$ cat config.mk
export PLATFORM = asap7
export DESIGN_NAME = signed_frame_acc
export DESIGN_NICKNAME = d
export VERILOG_FILES = /design/src/rtl/signed_frame_pkg.sv /design/src/rtl/signed_minmax.sv /design/src/rtl/signed_frame_acc.sv
export SDC_FILE = /design/constraint.sdc
export NUM_CORES = 1
export LEC_CHECK = 0
export ABC_AREA = 1
export BUFFER_PORTS_ARGS = -buffer_cell BUFx2_ASAP7_75t_R
export CAP_MARGIN = 20
export CORE_MARGIN = 1.5
export CORE_UTILIZATION = 30
export CORNER = BC
export DETAILED_ROUTE_END_ITERATION = 10
export PLACE_DENSITY = 0.47
export SLEW_MARGIN = 20
export SYNTH_ARGS = -nofsm -noshare
export SYNTH_HDL_FRONTEND = slang
export SYNTH_SLANG_ARGS = --single-unit
$ cat constraint.sdc
# times in ps, capacitances in fF
create_clock -name clk -period 200 [get_ports clk]
set_clock_uncertainty 5 [all_clocks]
set_input_delay 20 -clock clk [delete_from_list [all_inputs] [get_ports clk]]
set_output_delay 20 -clock clk [all_outputs]
set_load 2 [all_outputs]
$ cat src/rtl/signed_frame_pkg.sv
// Shared widths and helpers for the signed frame accumulator: defaults, a
// constant clog2, the sum-width rule and a generic sign extension.
package signed_frame_pkg;

  localparam int DIN_W_DEF     = 4;
  localparam int N_SAMPLES_DEF = 8;

  function automatic int clog2(input int value);
    int r;
    r = 0;
    while ((1 << r) < value) r++;
    return r;
  endfunction

  // N samples of DIN_W bits can never overflow DIN_W + clog2(N) bits.
  function automatic int sum_width(input int din_w, input int n_samples);
    return din_w + clog2(n_samples);
  endfunction

  // Replicates bit (width-1) of value into every higher bit of the 32-bit result.
  function automatic logic [31:0] sext(input logic [31:0] value, input int width);
    return 32'($signed(value << (32 - width)) >>> (32 - width));
  endfunction

endpackage

$ cat src/rtl/signed_minmax.sv
// Registered running signed max/min tracker: load restarts both trackers
// from one sample, update folds a further sample into them.
module signed_minmax
  import signed_frame_pkg::*;
#(
  parameter int W = DIN_W_DEF
) (
  input  logic                clk,
  input  logic                rst,
  input  logic                load,
  input  logic                update,
  input  logic signed [W-1:0] sample,
  output logic signed [W-1:0] max,
  output logic signed [W-1:0] min
);

  // NOTE: state uses non-blocking assignments so every flop samples pre-edge values.
  always_ff @(posedge clk or posedge rst) begin
    if (rst) begin
      max <= '0;
      min <= '0;
    end else if (load) begin
      max <= sample;
      min <= sample;
    end else if (update) begin
      if (sample > max) max <= sample;
      if (sample < min) min <= sample;
    end
  end

endmodule

$ cat src/rtl/signed_frame_acc.sv
// Groups every N_SAMPLES valid signed samples into a frame and reports the
// frame's sum, maximum and minimum with a one-cycle result strobe.
module signed_frame_acc
  import signed_frame_pkg::*;
#(
  parameter  int DIN_W     = DIN_W_DEF,
  parameter  int N_SAMPLES = N_SAMPLES_DEF,
  localparam int SUM_W     = sum_width(DIN_W, N_SAMPLES)
) (
  input  logic                    clk,
  input  logic                    rst,
  input  logic signed [DIN_W-1:0] din,
  input  logic                    din_flag,
  input  logic                    clr,
  output logic signed [SUM_W-1:0] sum_out,
  output logic signed [DIN_W-1:0] max_out,
  output logic signed [DIN_W-1:0] min_out,
  output logic                    sum_flag,
  output logic                    busy
);

  localparam int              CNT_W    = clog2(N_SAMPLES);
  localparam logic [CNT_W-1:0] LAST_CNT = CNT_W'(N_SAMPLES - 1);

  logic [CNT_W-1:0]        cnt, cnt_next;
  logic signed [SUM_W-1:0] acc, acc_next, din_ext;
  logic signed [DIN_W-1:0] rmax, rmin, max_next, min_next;
  logic                    start, last;

  assign din_ext = SUM_W'(sext(32'(unsigned'(din)), DIN_W));

  // A clr accompanied by a sample restarts the frame with that sample.
  assign start = din_flag && (clr || cnt == '0);
  assign last  = din_flag && !clr && cnt == LAST_CNT;

  // NOTE: every output of this block gets a default first, so no latch is inferred.
  always_comb begin
    cnt_next = cnt;
    if (clr)           cnt_next = din_flag ? CNT_W'(1) : '0;
    else if (din_flag) cnt_next = last ? '0 : cnt + 1'b1;
    acc_next = start ? din_ext : acc + din_ext;
    max_next = (din > rmax) ? din : rmax;
    min_next = (din < rmin) ? din : rmin;
  end

  signed_minmax #(.W(DIN_W)) u_minmax (
    .clk    (clk),
    .rst    (rst),
    .load   (start),
    .update (din_flag && !start),
    .sample (din),
    .max    (rmax),
    .min    (rmin)
  );

  always_ff @(posedge clk or posedge rst) begin
    if (rst) begin
      cnt      <= '0;
      acc      <= '0;
      busy     <= 1'b0;
      sum_flag <= 1'b0;
      sum_out  <= '0;
      max_out  <= '0;
      min_out  <= '0;
    end else begin
      cnt      <= cnt_next;
      busy     <= (cnt_next != '0);
      sum_flag <= last;
      if (din_flag) acc <= acc_next;
      if (last) begin
        sum_out <= acc_next;
        max_out <= max_next;
        min_out <= min_next;
      end
    end
  end

endmodule

$ cat asap7_excerpts/config.mk
# Excerpt of asap7/config.mk
# The design's config.mk overrides what is set with ?=.
export DONT_USE_CELLS          = *x1p*_ASAP7* *xp*_ASAP7*
export DONT_USE_CELLS          += SDF* ICG*
export IO_PLACER_H             ?= M4
export IO_PLACER_V             ?= M5
export MIN_ROUTING_LAYER       ?= M2
export MIN_CLK_ROUTING_LAYER   ?= M4
export MAX_ROUTING_LAYER       ?= M7
$ cat asap7_excerpts/tech.lef
# Excerpt of asap7/lef/asap7_tech_1x_201209.lef
LAYER M1
  TYPE ROUTING ;
  DIRECTION VERTICAL ;
  PITCH 0.036 ;
  WIDTH 0.018 ;
END M1
LAYER M2
  TYPE ROUTING ;
  DIRECTION HORIZONTAL ;
  WIDTH 0.018 ;
  PITCH 0.045 0.036 ;
END M2
LAYER M3
  TYPE ROUTING ;
  DIRECTION VERTICAL ;
  PITCH 0.036 ;
  WIDTH 0.018 ;
END M3
LAYER M4
  TYPE ROUTING ;
  DIRECTION HORIZONTAL ;
  PITCH 0.048 ;
  WIDTH 0.024 ;
END M4
LAYER M5
  TYPE ROUTING ;
  DIRECTION VERTICAL ;
  PITCH 0.048 ;
  WIDTH 0.024 ;
END M5
LAYER M6
  TYPE ROUTING ;
  DIRECTION HORIZONTAL ;
  PITCH 0.064 ;
  WIDTH 0.032 ;
END M6
LAYER M7
  TYPE ROUTING ;
  DIRECTION VERTICAL ;
  PITCH 0.064 ;
  WIDTH 0.032 ;
  TYPE ROUTING ;
  DIRECTION VERTICAL ;
END M7
# Excerpt of asap7/lef/asap7sc7p5t_28_R_1x_220121a.lef
SITE asap7sc7p5t
  CLASS CORE ;
  SIZE 0.054 BY 0.270 ;
END asap7sc7p5t
$ cat asap7_excerpts/setRC.tcl
# Excerpt of asap7/setRC.tcl
# Resistance in kohm and capacitance in fF, per um of wire. Final timing uses extracted values instead.
set_layer_rc -layer M2 -resistance 4.62311E-02 -capacitance 1.84542E-01
set_layer_rc -layer M3 -resistance 3.63251E-02 -capacitance 1.53955E-01
set_layer_rc -layer M4 -resistance 2.03083E-02 -capacitance 1.89434E-01
set_layer_rc -layer M5 -resistance 1.93005E-02 -capacitance 1.71593E-01
set_layer_rc -layer M6 -resistance 1.18619E-02 -capacitance 1.76146E-01
set_layer_rc -layer M7 -resistance 1.25311E-02 -capacitance 1.47030E-01
set_wire_rc -signal -resistance 3.23151E-02 -capacitance 1.73323E-01
set_wire_rc -clock -resistance 5.13971E-02 -capacitance 1.44549E-01
$ cat asap7_excerpts/cells.lib
/* Excerpt of the cell library that the flow read, with its values unchanged. It holds, for a
   selection of cell families, the type with the most instances after synthesis (run 1). It also
   covers part of the worst setup path after layout (run 1). Some of that path's arcs have their
   delay table, with only the index points near the path's slews and loads. Of an arc's conditions,
   only those that set its delay on the path are kept. All files have the units and conditions of
   the first. Everything else is left out. */
/* asap7/lib/NLDM/asap7sc7p5t_AO_RVT_FF_nldm_211120.lib.gz */
library (asap7sc7p5t_AO_RVT_FF_nldm_211120) {
  delay_model : table_lookup;
  capacitive_load_unit (1,ff);
  leakage_power_unit : "1pW";
  time_unit : "1ps";
  voltage_unit : "1V";
  nom_temperature : 0;
  nom_voltage : 0.77;
  operating_conditions (PVT_0P77V_0C) {
    process : 1;
    temperature : 0;
    voltage : 0.77;
  }
  lu_table_template (delay_template_7x7_x1) {
    variable_1 : input_net_transition;
    variable_2 : total_output_net_capacitance;
  }
  cell (AOI21x1_ASAP7_75t_R) {
    area : 0.11664;
    leakage_power () {
      value : 80.7926;
    }
    pin (Y) {
      direction : output;
      function : "(!A1 * !B) + (!A2 * !B)";
      timing () {
        related_pin : "A2";
        timing_sense : negative_unate;
        timing_type : combinational;
        cell_fall (delay_template_7x7_x1) {
          index_1 ("5, 10, 20");
          index_2 ("0.72, 1.44, 2.88, 5.76");
          values ( \
            "6.04325, 7.53782, 10.4532, 16.2292", \
            "6.92913, 8.51255, 11.4528, 17.2284", \
            "8.257, 10.0469, 13.3079, 19.2672" \
          );
        }
      }
    }
    pin (A1) {
      direction : input;
      capacitance : 1.23979;
    }
    pin (A2) {
      direction : input;
      capacitance : 1.08977;
    }
    pin (B) {
      direction : input;
      capacitance : 1.24162;
    }
  }
}
/* asap7/lib/NLDM/asap7sc7p5t_INVBUF_RVT_FF_nldm_220122.lib.gz */
library (asap7sc7p5t_INVBUF_RVT_FF_nldm_211120) {
  lu_table_template (delay_template_7x7_x1) {
    variable_1 : input_net_transition;
    variable_2 : total_output_net_capacitance;
  }
  cell (INVx1_ASAP7_75t_R) {
    area : 0.04374;
    leakage_power () {
      value : 32.6162;
    }
    pin (Y) {
      direction : output;
      function : "!A";
      timing () {
        related_pin : "A";
        timing_sense : negative_unate;
        timing_type : combinational;
        cell_rise (delay_template_7x7_x1) {
          index_1 ("10, 20, 40");
          index_2 ("0.72, 1.44, 2.88, 5.76");
          values ( \
            "6.61307, 8.77241, 12.5882, 20.1878", \
            "8.68634, 11.5546, 16.0743, 23.6779", \
            "11.5826, 15.3862, 21.4407, 30.6086" \
          );
        }
      }
    }
    pin (A) {
      direction : input;
      capacitance : 0.683716;
    }
  }
}
/* asap7/lib/NLDM/asap7sc7p5t_SIMPLE_RVT_FF_nldm_211120.lib.gz */
library (asap7sc7p5t_SIMPLE_RVT_FF_nldm_250407) {
  lu_table_template (delay_template_7x7) {
    variable_1 : input_net_transition;
    variable_2 : total_output_net_capacitance;
  }
  cell (AND2x2_ASAP7_75t_R) {
    area : 0.08748;
    pin (Y) {
      direction : output;
      function : "(A * B)";
      timing () {
        related_pin : "B";
        timing_sense : positive_unate;
        timing_type : combinational;
        cell_rise (delay_template_7x7) {
          index_1 ("5, 10, 20");
          index_2 ("1.44, 2.88");
          values ( \
            "14.5526, 17.064", \
            "16.0074, 18.5079", \
            "18.674, 21.1732" \
          );
        }
      }
    }
    pin (A) {
      direction : input;
      capacitance : 0.565527;
    }
    pin (B) {
      direction : input;
      capacitance : 0.577011;
    }
  }
  cell (FAx1_ASAP7_75t_R) {
    area : 0.20412;
    pin (CON) {
      direction : output;
      function : "(!A * !B) + (!A * !CI) + (!B * !CI)";
      timing () {
        related_pin : "CI";
        timing_sense : negative_unate;
        timing_type : combinational;
        when : "(A * !B)";
        cell_fall (delay_template_7x7) {
          index_1 ("5, 10, 20, 40");
          index_2 ("0.72, 1.44");
          values ( \
            "10.9892, 14.0294", \
            "12.4386, 15.5025", \
            "15.3452, 18.5059", \
            "19.2568, 23.4233" \
          );
        }
      }
    }
    pin (SN) {
      direction : output;
      function : "(A * B * !CI) + (A * !B * CI) + (!A * B * CI) + (!A * !B * !CI)";
    }
    pin (A) {
      direction : input;
      capacitance : 2.04328;
    }
    pin (B) {
      direction : input;
      capacitance : 2.24198;
    }
    pin (CI) {
      direction : input;
      capacitance : 1.65129;
    }
  }
  cell (NAND2x1_ASAP7_75t_R) {
    area : 0.08748;
    cell_leakage_power : 73.0228;
    leakage_power () {
      value : 73.0228;
    }
    pin (Y) {
      direction : output;
      function : "(!A) + (!B)";
    }
    pin (A) {
      direction : input;
      capacitance : 1.07898;
    }
    pin (B) {
      direction : input;
      capacitance : 1.08055;
    }
  }
  cell (NOR2x1_ASAP7_75t_R) {
    area : 0.08748;
    cell_leakage_power : 45.8729;
    leakage_power () {
      value : 45.8729;
    }
    pin (Y) {
      direction : output;
      function : "(!A * !B)";
    }
    pin (A) {
      direction : input;
      capacitance : 1.08944;
    }
    pin (B) {
      direction : input;
      capacitance : 1.10419;
    }
  }
  cell (XOR2x2_ASAP7_75t_R) {
    area : 0.16038;
    pin (Y) {
      direction : output;
      function : "(A * !B) + (!A * B)";
      timing () {
        related_pin : "A";
        timing_sense : non_unate;
        timing_type : combinational;
        cell_rise (delay_template_7x7) {
          index_1 ("10, 20, 40");
          index_2 ("1.44, 2.88");
          values ( \
            "24.9618, 27.5928", \
            "27.5547, 30.1879", \
            "31.3886, 34.001" \
          );
        }
      }
    }
    pin (A) {
      direction : input;
      capacitance : 0.995826;
    }
    pin (B) {
      direction : input;
      capacitance : 1.08174;
    }
  }
}
/* asap7/lib/NLDM/asap7sc7p5t_SEQ_RVT_FF_nldm_220123.lib */
library (asap7sc7p5t_SEQ_RVT_FF_nldm_220123) {
  cell (DFFASRHQNx1_ASAP7_75t_R) {
    area : 0.37908;
    leakage_power () {
      value : 190.671;
    }
    pin (QN) {
      direction : output;
      function : "IQN";
    }
    pin (CLK) {
      direction : input;
      capacitance : 0.503152;
    }
    pin (D) {
      direction : input;
      capacitance : 0.623429;
    }
    pin (RESETN) {
      direction : input;
      capacitance : 0.802909;
    }
    pin (SETN) {
      direction : input;
      capacitance : 1.16446;
    }
    ff (IQN,IQNN) {
      clear : "!SETN";
      clocked_on : "CLK";
      next_state : "!D";
      preset : "!RESETN";
    }
  }
}
# After elaboration in Yosys (flattened, before gate mapping)
# Index checks and enable logic that the tools add are counted.
[totals]
word_cells = 35
inputBits = 8
out_inout_bits = 17
regBits = 35
[op_classes]
n_reduce_logical = 10
magnitude_cmp = 2
addsub = 2
n_eq_ne = 1
mux = 11
[ops]
columns = ["operator", "n"]
rows = [
  ["$mux 4", 6],
  ["$mux 3", 3],
  ["$add 7x4->7", 1],
  ["$mux 7", 1],
  ["$gt 4x4->1", 1],
  ["$logic_and 1x1->1", 4],
  ["$lt 4x4->1", 1],
  ["$add 3x1->3 const B", 1],
  ["$eq 3x3->1 const B", 1],
  ["$logic_not 3->1", 1],
  ["$reduce_bool 3->1", 1],
  ["$logic_not 1->1", 2],
  ["$reduce_bool 2->1", 1],
  ["$logic_or 1x1->1", 1],
  ["$mux 1", 1],
]

# Depth between registers and ports, before layout
# Gate-level depths: netlist (run 1).
[depth]
word_depth = 7
ltp_mapped = 10
mapped_depth_nobuf = 10

# Modules after synthesis
# From an unflattened synthesis (run 1), not the netlist that was laid out.
[hier_totals]
cells_unflattened = 296
area_unflattened_um2 = 37.689
[by_module_without_submodules]
columns = ["mod", "cells_each", "seq_area_each_um2", "n_inst", "area_each_um2"]
rows = [
  ["signed_frame_acc", 213, 10.235, 1, 27.338],
  ["signed_minmax", 83, 3.033, 1, 10.352],
]

# Worst setup path after synthesis (run 1)
# OpenSTA, ideal clock, no wires.
[synth_timing]
path_type = "register to register"
startpoint = "reg acc[0]"
endpoint = "reg acc[6]"
t_required_ps = 179.9
synth_period_minus_slack_ps = 189.8
setup_time_ps = 15.1
stages_incl_launch_ff = 11
slack_ps = 10.2
path_buffers = 0
arrival_ps = 169.7
cell_sequence = "DFFASRHQNx1 > INVx1 > AND2x2 > FAx1 > INVx1 > NAND2x1 > AOI21x1 > AOI21x1 > OR2x2 > AOI21x1 > AOI21x1"
[synth_via]
elab_chain_cells = 2
[synth_rtl]
columns = ["element", "line_no", "text"]
rows = [
  ["start: declaration", "signed_frame_acc.sv:26", "logic signed [SUM_W-1:0] acc, acc_next, din_ext;"],
  ["start signal: assignment", "signed_frame_acc.sv:69", "if (din_flag) acc <= acc_next;"],
  ["$add 7x4->7", "signed_frame_acc.sv:41", "acc_next = start ? din_ext : acc + din_ext;"],
  ["$mux 7", "signed_frame_acc.sv:41", ""],
]
# No other way between the ends.
# A chain may end at the register's enable or synchronous reset.

# Worst setup path after layout (run 1)
[layout_timing]
startpoint = "reg acc[0]"
endpoint = "reg acc[4]"
# Same word-level chain as after synthesis.

# The excerpt's cells in the synthesized netlist (run 1)
[synth_cells_by_type]
columns = ["cell_type", "n", "area_um2"]
rows = [
  ["INVx1", 38, 1.662],
  ["DFFASRHQNx1", 35, 13.268],
  ["NOR2x1", 27, 2.362],
  ["AOI21x1", 24, 2.799],
  ["NAND2x1", 19, 1.662],
  ["XOR2x2", 7, 1.123],
  ["AND2x2", 3, 0.262],
  ["FAx1", 1, 0.204],
  ["other types (26)", 83, 9.637],
  ["all cells", 237, 32.980],
]

# Slew, load and delay along the final worst setup path (run 1)
# With extracted wires. A load is pins plus wire; the timer also models wire resistance, so a delay can differ from the table's value at that load.
[layout_path_start]
path_type = "register to register"
launch_clock_arrival_ps = 38.8
[layout_path_arcs]
columns = ["cell_type", "pins", "edges", "input_wire_delay_ps", "in_slew_ps", "fanout", "load_fF", "arc_delay_ps", "out_arrival_ps"]
rows = [
  ["DFFASRHQNx1", "CLK to QN", "rise to fall", 0.0, 24.8, 2, 1.55, 46.2, 85.0],
  ["INVx1", "A to Y", "fall to rise", 0.1, 19.8, 2, 1.30, 10.9, 96.0],
  ["AND2x2", "B to Y", "rise to rise", 0.1, 13.1, 2, 2.56, 18.7, 114.8],
  ["FAx1", "CI to CON", "rise to fall", 0.2, 11.9, 1, 0.77, 13.2, 128.1],
  ["INVx1", "A to Y", "fall to rise", 0.1, 23.4, 2, 2.26, 14.9, 143.0],
  ["NAND2x1", "B to Y", "rise to fall", 0.1, 19.3, 1, 1.17, 8.9, 152.1],
  ["AOI21x1", "A2 to Y", "fall to rise", 0.1, 11.4, 2, 2.39, 13.3, 165.6],
  ["XOR2x2", "A to Y", "rise to rise", 0.2, 20.3, 1, 1.12, 27.0, 192.8],
  ["AOI21x1", "A2 to Y", "rise to fall", 0.1, 8.0, 2, 2.38, 10.0, 202.8],
  ["AOI21x1", "A2 to Y", "fall to rise", 0.2, 22.4, 1, 0.67, 10.7, 213.7],
]
[layout_capture]
arrival_ps = 213.8
t_required_ps = 221.6
slack_ps = 7.8

==> reports/metrics.yaml, run 1 <==
sta:
  fin_crit_sh: 0.9609
  slew_headroom: 0.7383
  period_needed_ps: 192.2
  setup_violations: 0
  grt_setup_unrepaired: "yes"
  slew_violations: 0
  final_hold_viol_count: 0
  tightestPinTransition_ps: 83.75
  fmax_mhz: 5203
pwr:
  p_per_area_nw_per_um2: 24200
  power_switching_uw: 381.0
  ir_drop_mv: 5.557
  p_leak_uw: 0.01812
  seqPwrFrac: 0.328
  p_clk_frac: 0.198
  p_sw_frac: 0.4032
  internal_power_uw: 563.9
  p_comb_frac: 0.474
yosys:
  yosys_warnings: 1
  synth.area.top_cells: "DFFASRHQNx1 40%, AOI21x1 8.5%, NOR2x1 7.2%"
  synth_commonest_cells: "38 x INVx1, 35 x DFFASRHQNx1, 27 x NOR2x1, 24 x AOI21x1, 19 x NAND2x1"
  synth.distinct_cells: 34
  synth.most_common_cell: "INVx1"
  yosys.area.top_type: "DFFASRHQNx1"
  synth.top_cell.area_share: 0.4023
  ys_seq_area_frac: 0.4023
  netlist_instances: 237
  synth_comb_area_leader: "compound AO/OA/AOI/OAI gates"
  syn_area_per_cell_um2: 0.1392
  synthXorXnorAreaFrac: 0.07471
  synth_compound_gate_area_share: 0.2365
  ys_ff_latch: 35
  synth_ff_type: "DFFASRHQNx1"
  synth_simple_gate_area_frac: 0.1768
  synth_area_um2: 32.98
  async_flop_share: 1.000
  synth_adder_area_share: 0.01017
placement:
  io_buffers: 24
  place.gp.congestion: 0.4986
  dp_hpwl_um: 459.6
  dp_cells: 371
  postPlaceCellArea_um2: 37.97
cts:
  root_buffer: "BUFx2"
  cts_tree: "done"
  clk_latency_ps: 39
  cts_resized: 0
  htreeDepth: 2
  path_clk_slew_ps: 25
  numCtsBuffers: 5
  clockBufferDepth: 2
  cts.sinks: 35
drt:
  dr_total_vias: 2076
  final_antenna_net_count: 0
  first_pass_iters: 4
  vias_per_cell: 5.435
  drtIter0Drc: 8
  route.detailed.drc: 0
  detail_route.wl_per_cell_um: 1.545
  routed_wl_um: 590
setup_path:
  critPathKind: "reg2reg"
  critPathArrivalTime_ps: 214
  reg2reg_to: "acc[4]$_DFFE_PP0P_"
  cp_data_required_time_ps: 222
  worstRegToRegCells: 9
  setup.worst_path.start: "acc[0]$_DFFE_PP0P_"
  worst_setup_path_end_kind: "register"
  r2r-start: "acc[0]$_DFFE_PP0P_"
  crit_end: "acc[4]$_DFFE_PP0P_"
  rrSetupSlack_ps: 8
  critPathMaxFanout: 2
  worstSetupStartpointType: "register"
run:
  max_cap_violations: 0
finish:
  fin_area_um2: 39.05
  layout.nets: 314
  instances_no_fill: 382
  seqCellArea_um2: 13.27
  area_growth_pct: 18.39
  n_fill_cell: 566
  drive_above_1_share: 0.2778
  diodes: 0
  multi_input_area_um2: 16.43
global_routing:
  first_global_vias: 2030
  grt.overflow.total: 0
  grt_pass1_wl_um: 984
  grt_usage: 0.04212
  grt_max_degree: 36
die:
  die_x_um: 13.48
  die_area_um2: 181.8
  initial_core_util: 0.3084
  die_y_um: 13.48
  core_um2: 106.9
  rows: 38
  io_pins: 25
hold_path:
  hp-class: "in2reg"
status:
  outcome: "finished clean"
## worst min-delay path by stage
stage | startpoint | end | slack, ps | cells past startpoint
3_5_place_dp | clr | cnt[2]$_DFF_PP0_ | 40 | 3
4_1_cts | din_flag | acc[0]$_DFFE_PP0P_ | 0.8 | 3
5_1_grt | din_flag | acc[2]$_DFFE_PP0P_ | 0.4 | 3
6_report | din_flag | acc[0]$_DFFE_PP0P_ | 3 | 3
2_1_floorplan | clr | cnt[2]$_DFF_PP0_ | 20 | 2
3_3_place_gp | clr | cnt[1]$_DFF_PP0_ | 40 | 3
## cells by family (layout without fill, tap and decap cells)
kind of cell / count (synthesis) / count (layout)
fa+ha+maj: 2 / 2
xor+xnor: 15 / 15
flops: 35 / 35
other cells: 1 / 35
compound gates: 70 / 70
simple gates: 62 / 62
buf+inv: 52 / 87
## registers in the layout (all words and copies together) (netlist names)
name          flops
acc               7
sum_out           7
max_out           4
min_out           4
u_minmax.max      4
u_minmax.min      4
cnt               3
busy              1
sum_flag          1
## power by group through the flow
stage	logic [µW]	registers [µW]	clock network, µW
floorplan	394	314	0
global placement	448	317	0
detailed placement	448	317	0
CTS	450	311	194
global route	473	314	202
finish	448	310	187
## metrics by stage
step	hold slack [ps]	setup WS [ps]	setup TNS, ps	util	total power [µW]
after floorplan	19.89	10.23	0	-	708.6
after CTS	0.7796	1.164	0	0.3643	955.0
after detailed placement	39.94	5.369	0	0.3551	765.4
after global routing	0.4117	-0.5802	-0.8856	0.3651	988.4
final	2.678	7.817	0	0.3651	945.0
after global placement	40.23	8.000	0	0.3551	765.4
## layout by cell type (no fill, tap or decap), drive strengths merged, types with 13 or more instances in the layout
master | synthesis | routed
OAI21 | 13 | 13
DFFASRHQN | 35 | 35
TIEHI | 1 | 35
AO21 | 13 | 13
INV | 43 | 44
BUF | 9 | 43
OA21 | 13 | 13
NOR2 | 30 | 30
AOI21 | 24 | 24
NAND2 | 19 | 19
## layout make-up
| cell class | instances | area share |
|---|---|---|
| clock inverter | 1 | 0.001867 |
| tap | 76 | 0.05676 |
| sequential | 35 | 0.3398 |
| multi-input combinational | 149 | 0.4208 |
| clock buffer | 7 | 0.01979 |
| inverter | 43 | 0.05078 |
| tie | 35 | 0.03921 |
| timing repair buffer | 36 | 0.07095 |
## layer usage
layer	track usage	vias up	wire length (µm)
M6	0	0	0
M1	-	838	-
M4	0.01465	16	31
M5	0.01438	0	16
M3	0.08077	64	278
M2	0.09637	1158	263
M7	0	-	0
## what timing repair did
| action | 4_1_cts | 5_1_grt |
|---|---|---|
| setup buffers | 0 | 1 |
| setup endpoints to repair | 0 | 4 |
| hold buffers | 2 | 0 |
| endpoints found under the hold margin | 7 | 0 |
## worst max-delay path, cell delays in order, from the launching register on
cell and delay (ps):
DFFASRHQNx1 46, INVx1 11, AND2x2 19, FAx1 13, INVx1 15, NAND2x1 9
AOI21x1 13, XOR2x2 27, AOI21x1 10, AOI21x1 11
(Power assumes the default switching activity.)
==> run 2, diff against run 1 <==
--- a/config.mk
+++ b/config.mk
@@ -9,10 +9,10 @@
 export BUFFER_PORTS_ARGS = -buffer_cell BUFx2_ASAP7_75t_R
 export CAP_MARGIN = 20
 export CORE_MARGIN = 1.5
-export CORE_UTILIZATION = 30
+export CORE_UTILIZATION = 58
 export CORNER = BC
 export DETAILED_ROUTE_END_ITERATION = 10
-export PLACE_DENSITY = 0.47
+export PLACE_DENSITY = 0.79
 export SLEW_MARGIN = 20
 export SYNTH_ARGS = -nofsm -noshare
 export SYNTH_HDL_FRONTEND = slang
==> reports/metrics.yaml, run 2 (synthesis gave the netlist of run 1 again) <==
finish:
  mostFrequentLayoutCell: "INVx1"
  drive_above_1_share: 0.2801
  final_cell_mix: "38 x INVx1, 35 x DFFASRHQNx1, 35 x TIEHIx1"
  reg_top3: "acc x7, sum_out x7"
  diodes: 0
  multi_input_area_um2: 16.43
  n_fill_cell: 283
  layout.nets: 315
  area_growth_pct: 16.36
  seqCellArea_um2: 13.27
setup_path:
  cp_cell_sequence: "INVx1 > AND2x2 > FAx1 > INVx1 > NAND2x1 > AOI21x1 > AOI21x1 > OR2x2 > AOI21x1 > AOI21x1"
  critPathSlowestCell: "DFFASRHQNx1"
  critPathMaxFanout: 2
  max_stage_delay_ps: 45
  critPathKind: "reg2reg"
  cp.buffers_inverters: 2
  critPathArrivalTime_ps: 214
  path_delay_family: "simple AND/OR/NAND/NOR gates"
  worst_setup_path_end_kind: "register"
  cp_data_required_time_ps: 220
  cpMostUsedCell: "AOI21x1"
  rrSetupSlack_ps: 6
  worstSetupStartpointType: "register"
global_routing:
  grt_usage: 0.05893
  use_m3: 0.1136
  grt.busiest_layer: "M2"
  grt_max_degree: 36
  grt.overflow.total: 0
  first_global_vias: 1988
  m2_usage: 0.1316
  grt_use_m4: 0.01923
  grt_pass1_wl_um: 850
cts:
  htreeDepth: 2
  root_buffer: "BUFx2"
  numCtsBuffers: 5
  clockBufferDepth: 2
  cts_tree: "done"
  cts_resized: 0
  cts.sinks: 35
  clk_latency_ps: 38
  path_clk_slew_ps: 22
drt:
  vias_per_cell: 5.762
  final_antenna_net_count: 0
  drtIter0Drc: 22
  route.detailed.drc: 0
  dr_total_vias: 2080
  first_pass_iters: 3
  detail_route.wl_per_cell_um: 1.371
  routed_wl_um: 495
sta:
  final_hold_viol_count: 0
  slew_violations: 0
  fmax_mhz: 5151
  setup_violations: 0
  fin_tns_setup_ps: 0
  slew_headroom: 0.7686
  fin_crit_sh: 0.9708
  period_needed_ps: 194.2
  tightestPinTransition_ps: 74.05
die:
  io_pins: 25
  core_um2: 54.72
  initial_core_util: 0.6027
  die_x_um: 10.54
  rows: 27
  die_area_um2: 111.1
  die_y_um: 10.54
placement:
  place.gp.congestion: 0.5138
  dp_hpwl_um: 400.6
  io_buffers: 24
status:
  outcome: "finished clean"
run:
  max_cap_violations: 0
pwr:
  p_sw_frac: 0.3995
  p_per_area_nw_per_um2: 24070
  p_clk_frac: 0.177
  total_power_uw: 923.7
  p_leak_uw: 0.01802
  ir_drop_mv: 5.572
  p_comb_frac: 0.490
  internal_power_uw: 554.7
  power_switching_uw: 369.0
  seqPwrFrac: 0.333
hold_path:
  hp-class: "in2reg"
## run 2: changes by cell type in the layout (fill, tap and decap cells not counted), sizes merged
cell  delta
BUF      +2
INV      -1
## run 2: power by group through the flow
stage | sequential [µW] | clock [µW] | combinational (µW)
final | 308 | 163 | 452
after detailed placement | 318 | 0 | 444
after global placement | 317 | 0 | 441
after floorplan | 314 | 0 | 394
after CTS | 311 | 166 | 445
after global routing | 311 | 175 | 475
## run 2: cell type report
cell class | instances | share of cell area
flip-flops and latches | 35 | 0.3457
well taps | 54 | 0.04103
tie cells | 35 | 0.03989
clock buffers | 8 | 0.01938
repair buffers | 37 | 0.07409
inverters | 43 | 0.05167
multi-input cells | 149 | 0.4282
## run 2: path summary, 6_finish.rpt
kind / from / end / depth (start not counted)
worst max register to register: acc[0]$_DFFE_PP0P_ / acc[6]$_DFFE_PP0P_ / 10
max in group asynchronous: rst / acc[1]$_DFFE_PP0P_ / 4
worst min register to register: max_out[2]$_DFFE_PP0P_ / max_out[2]$_DFFE_PP0P_ / 3
worst min-delay path: din_flag / acc[2]$_DFFE_PP0P_ / 3
min in group asynchronous: rst / min_out[2]$_DFFE_PP0P_ / 4
worst max-delay path: acc[0]$_DFFE_PP0P_ / acc[6]$_DFFE_PP0P_ / 10
## run 2: per-stage QoR
| step | utilization | worst slack [ps] | area, µm² | hold slack, ps | cells |
|---|---|---|---|---|---|
| after floorplan | - | 10.23 | 34.47 | 19.89 | 271 |
| after global placement | 0.6805 | 9.007 | 37.24 | 39.31 | 348 |
| after detailed placement | 0.6805 | 6.150 | 37.24 | 39.50 | 348 |
| after CTS | 0.6954 | 2.517 | 38.05 | 0.4188 | 357 |
| after global routing | 0.7013 | -0.7913 | 38.37 | 3.313 | 361 |
| final | 0.7013 | 5.847 | 38.37 | 4.811 | 361 |
## run 2: per-layer routing
layer | routed length (µm) | vias to the layer above
M6 | 0 | 0
M4 | 41 | 19
M3 | 239 | 101
M5 | 19 | 0
M1 | - | 839
M7 | 0 | -
M2 | 195 | 1121
## run 2: worst reg2reg max path, stage delays in order, from the launching register on
cell	delay, ps
DFFASRHQNx1	45
INVx1	10
AND2x2	19
FAx1	15
INVx1	14
NAND2x1	11
AOI21x1	11
AOI21x1	14
OR2x2	17
AOI21x1	10
AOI21x1	10
## run 2: timing repair
action | 4_1_cts | 5_1_grt
setup buffers | 0 | 2
endpoints found under the setup margin | 0 | 6
endpoints found under the hold margin | 2 | 4
hold buffers | 1 | 2
==> run 3, diff against run 2 <==
--- a/config.mk
+++ b/config.mk
@@ -12,7 +12,9 @@
 export CORE_UTILIZATION = 58
 export CORNER = BC
 export DETAILED_ROUTE_END_ITERATION = 10
+export HOLD_SLACK_MARGIN = 12.0
 export PLACE_DENSITY = 0.79
+export REMOVE_ABC_BUFFERS = 1
 export SLEW_MARGIN = 20
 export SYNTH_ARGS = -nofsm -noshare
 export SYNTH_HDL_FRONTEND = slang
==> reports/metrics.yaml, run 3 (synthesis gave the netlist of run 1 again) <==
die:
  die_area_um2: 111.1
  rows: 27
  initial_core_util: 0.6027
  io_pins: 25
  die_y_um: 10.54
  core_um2: 54.72
  die_x_um: 10.54
finish:
  mostFrequentLayoutCell: "INVx1"
  instances_no_fill: 363
  final_cell_mix: "38 x INVx1, 37 x BUFx2, 35 x DFFASRHQNx1, 35 x TIEHIx1, 27 x NOR2x1"
  layout.nets: 317
  reg_top3: "acc x7, sum_out x7"
  postLayoutCoreUtil: 0.7037
  n_fill_cell: 303
  area_growth_pct: 16.76
  diodes: 0
  drive_above_1_share: 0.2848
placement:
  dp_cells: 348
  place.gp.congestion: 0.5459
  io_buffers: 24
  dp_hpwl_um: 400.4
pwr:
  p_clk_frac: 0.181
  power_switching_uw: 375.1
  p_per_area_nw_per_um2: 23970
  seqPwrFrac: 0.336
  p_sw_frac: 0.4064
  internal_power_uw: 548.0
  ir_drop_mv: 5.114
  p_comb_frac: 0.482
  p_leak_uw: 0.01806
cts:
  root_buffer: "BUFx2"
  clk_latency_ps: 38
  htreeDepth: 2
  cts.sinks: 35
  clockBufferDepth: 2
  cts_tree: "done"
  postCtsSetupRepairBufs: 0
  path_clk_slew_ps: 25
  numCtsBuffers: 5
drt:
  routed_wl_um: 508
  first_pass_iters: 2
  route.detailed.drc: 0
  detail_route.wl_per_cell_um: 1.399
  final_antenna_net_count: 0
  drtIter0Drc: 17
  dr_total_vias: 2140
  vias_per_cell: 5.895
sta:
  fmax_mhz: 5154
  slew_headroom: 0.7570
  fin_tns_setup_ps: 0
  period_needed_ps: 194.0
  setup_violations: 0
  slew_violations: 0
  tightestPinTransition_ps: 77.75
  grt_setup_unrepaired: "yes"
  fin_crit_sh: 0.9701
  final_hold_viol_count: 0
  whs_ps: 11.98
global_routing:
  first_global_vias: 2041
  grt.overflow.total: 0
  grt_max_degree: 36
  grt_usage: 0.06099
  grt_pass1_wl_um: 892
setup_path:
  critPathMaxFanout: 2
  cp_data_required_time_ps: 220
  worstSetupStartpointType: "register"
  critPathKind: "reg2reg"
  worst_setup_path_end_kind: "register"
  critPathArrivalTime_ps: 214
status:
  outcome: "finished clean"
hold_path:
  hp-class: "in2async"
run:
  max_cap_violations: 0
run 3: power by group through the flow:
| stage | logic (µW) | registers (µW) | clock network (µW) |
|---|---|---|---|
| detailed placement | 444 | 317 | 0 |
| finish | 445 | 311 | 167 |
| global placement | 441 | 316 | 0 |
| floorplan | 379 | 314 | 0 |
| CTS | 448 | 311 | 169 |
| global route | 468 | 314 | 178 |
run 3: final timing paths:
kind | from | to | slack (ps) | depth (start not counted)
max in group asynchronous | rst | sum_out[2]$_DFFE_PP0P_ | 158 | 4
max reg2reg | acc[0]$_DFFE_PP0P_ | acc[6]$_DFFE_PP0P_ | 6 | 10
max | acc[0]$_DFFE_PP0P_ | acc[6]$_DFFE_PP0P_ | 6 | 10
min | rst | cnt[2]$_DFF_PP0_ | 12 | 4
min in group clk | din[1] | min_out[1]$_DFFE_PP0P_ | 14 | 3
min reg2reg | max_out[2]$_DFFE_PP0P_ | max_out[2]$_DFFE_PP0P_ | 43 | 3
run 3: layout make-up:
type	instances	area (µm²)	share of cell area
well taps	54	1.575	0.04089
clock inverters	1	0.08748	0.002272
repair buffers	39	2.960	0.07686
multi-input cells	149	16.43	0.4267
clock buffers	7	0.6707	0.01742
tie cells	35	1.531	0.03976
inverters	43	1.983	0.05150
flip-flops and latches	35	13.27	0.3446
run 3: critical path, stage by stage, from the launching register on:
cell	delay (ps)
DFFASRHQNx1	47
INVx1	10
AND2x2	18
FAx1	15
INVx1	14
NAND2x1	11
AOI21x1	11
AOI21x1	13
OR2x2	17
AOI21x1	10
AOI21x1	10
run 3: metal layers:
| layer | routed length [µm] | track usage | up-vias |
|---|---|---|---|
| M5 | 10 | 0.01238 | 0 |
| M1 | - | - | 843 |
| M2 | 197 | 0.1357 | 1185 |
| M7 | 0 | 0 | - |
| M3 | 257 | 0.1250 | 97 |
| M6 | 0 | 0 | 0 |
| M4 | 44 | 0.02213 | 15 |
run 3: metrics by stage:
stage | setup WS (ps) | power, µW | cell area, µm²
after floorplan | 8.371 | 692.7 | 33.21
after global placement | 9.303 | 757.2 | 37.24
final | 5.981 | 923.2 | 38.51
after global routing | -0.8036 | 960.9 | 38.51
after CTS | 3.013 | 927.5 | 38.51
after detailed placement | 7.250 | 760.8 | 37.24
run 3: timing repair:
action	CTS	global route
hold endpoints to repair	47	0
gates resized for setup	0	0
setup endpoints to repair	0	2
hold buffers	7	0
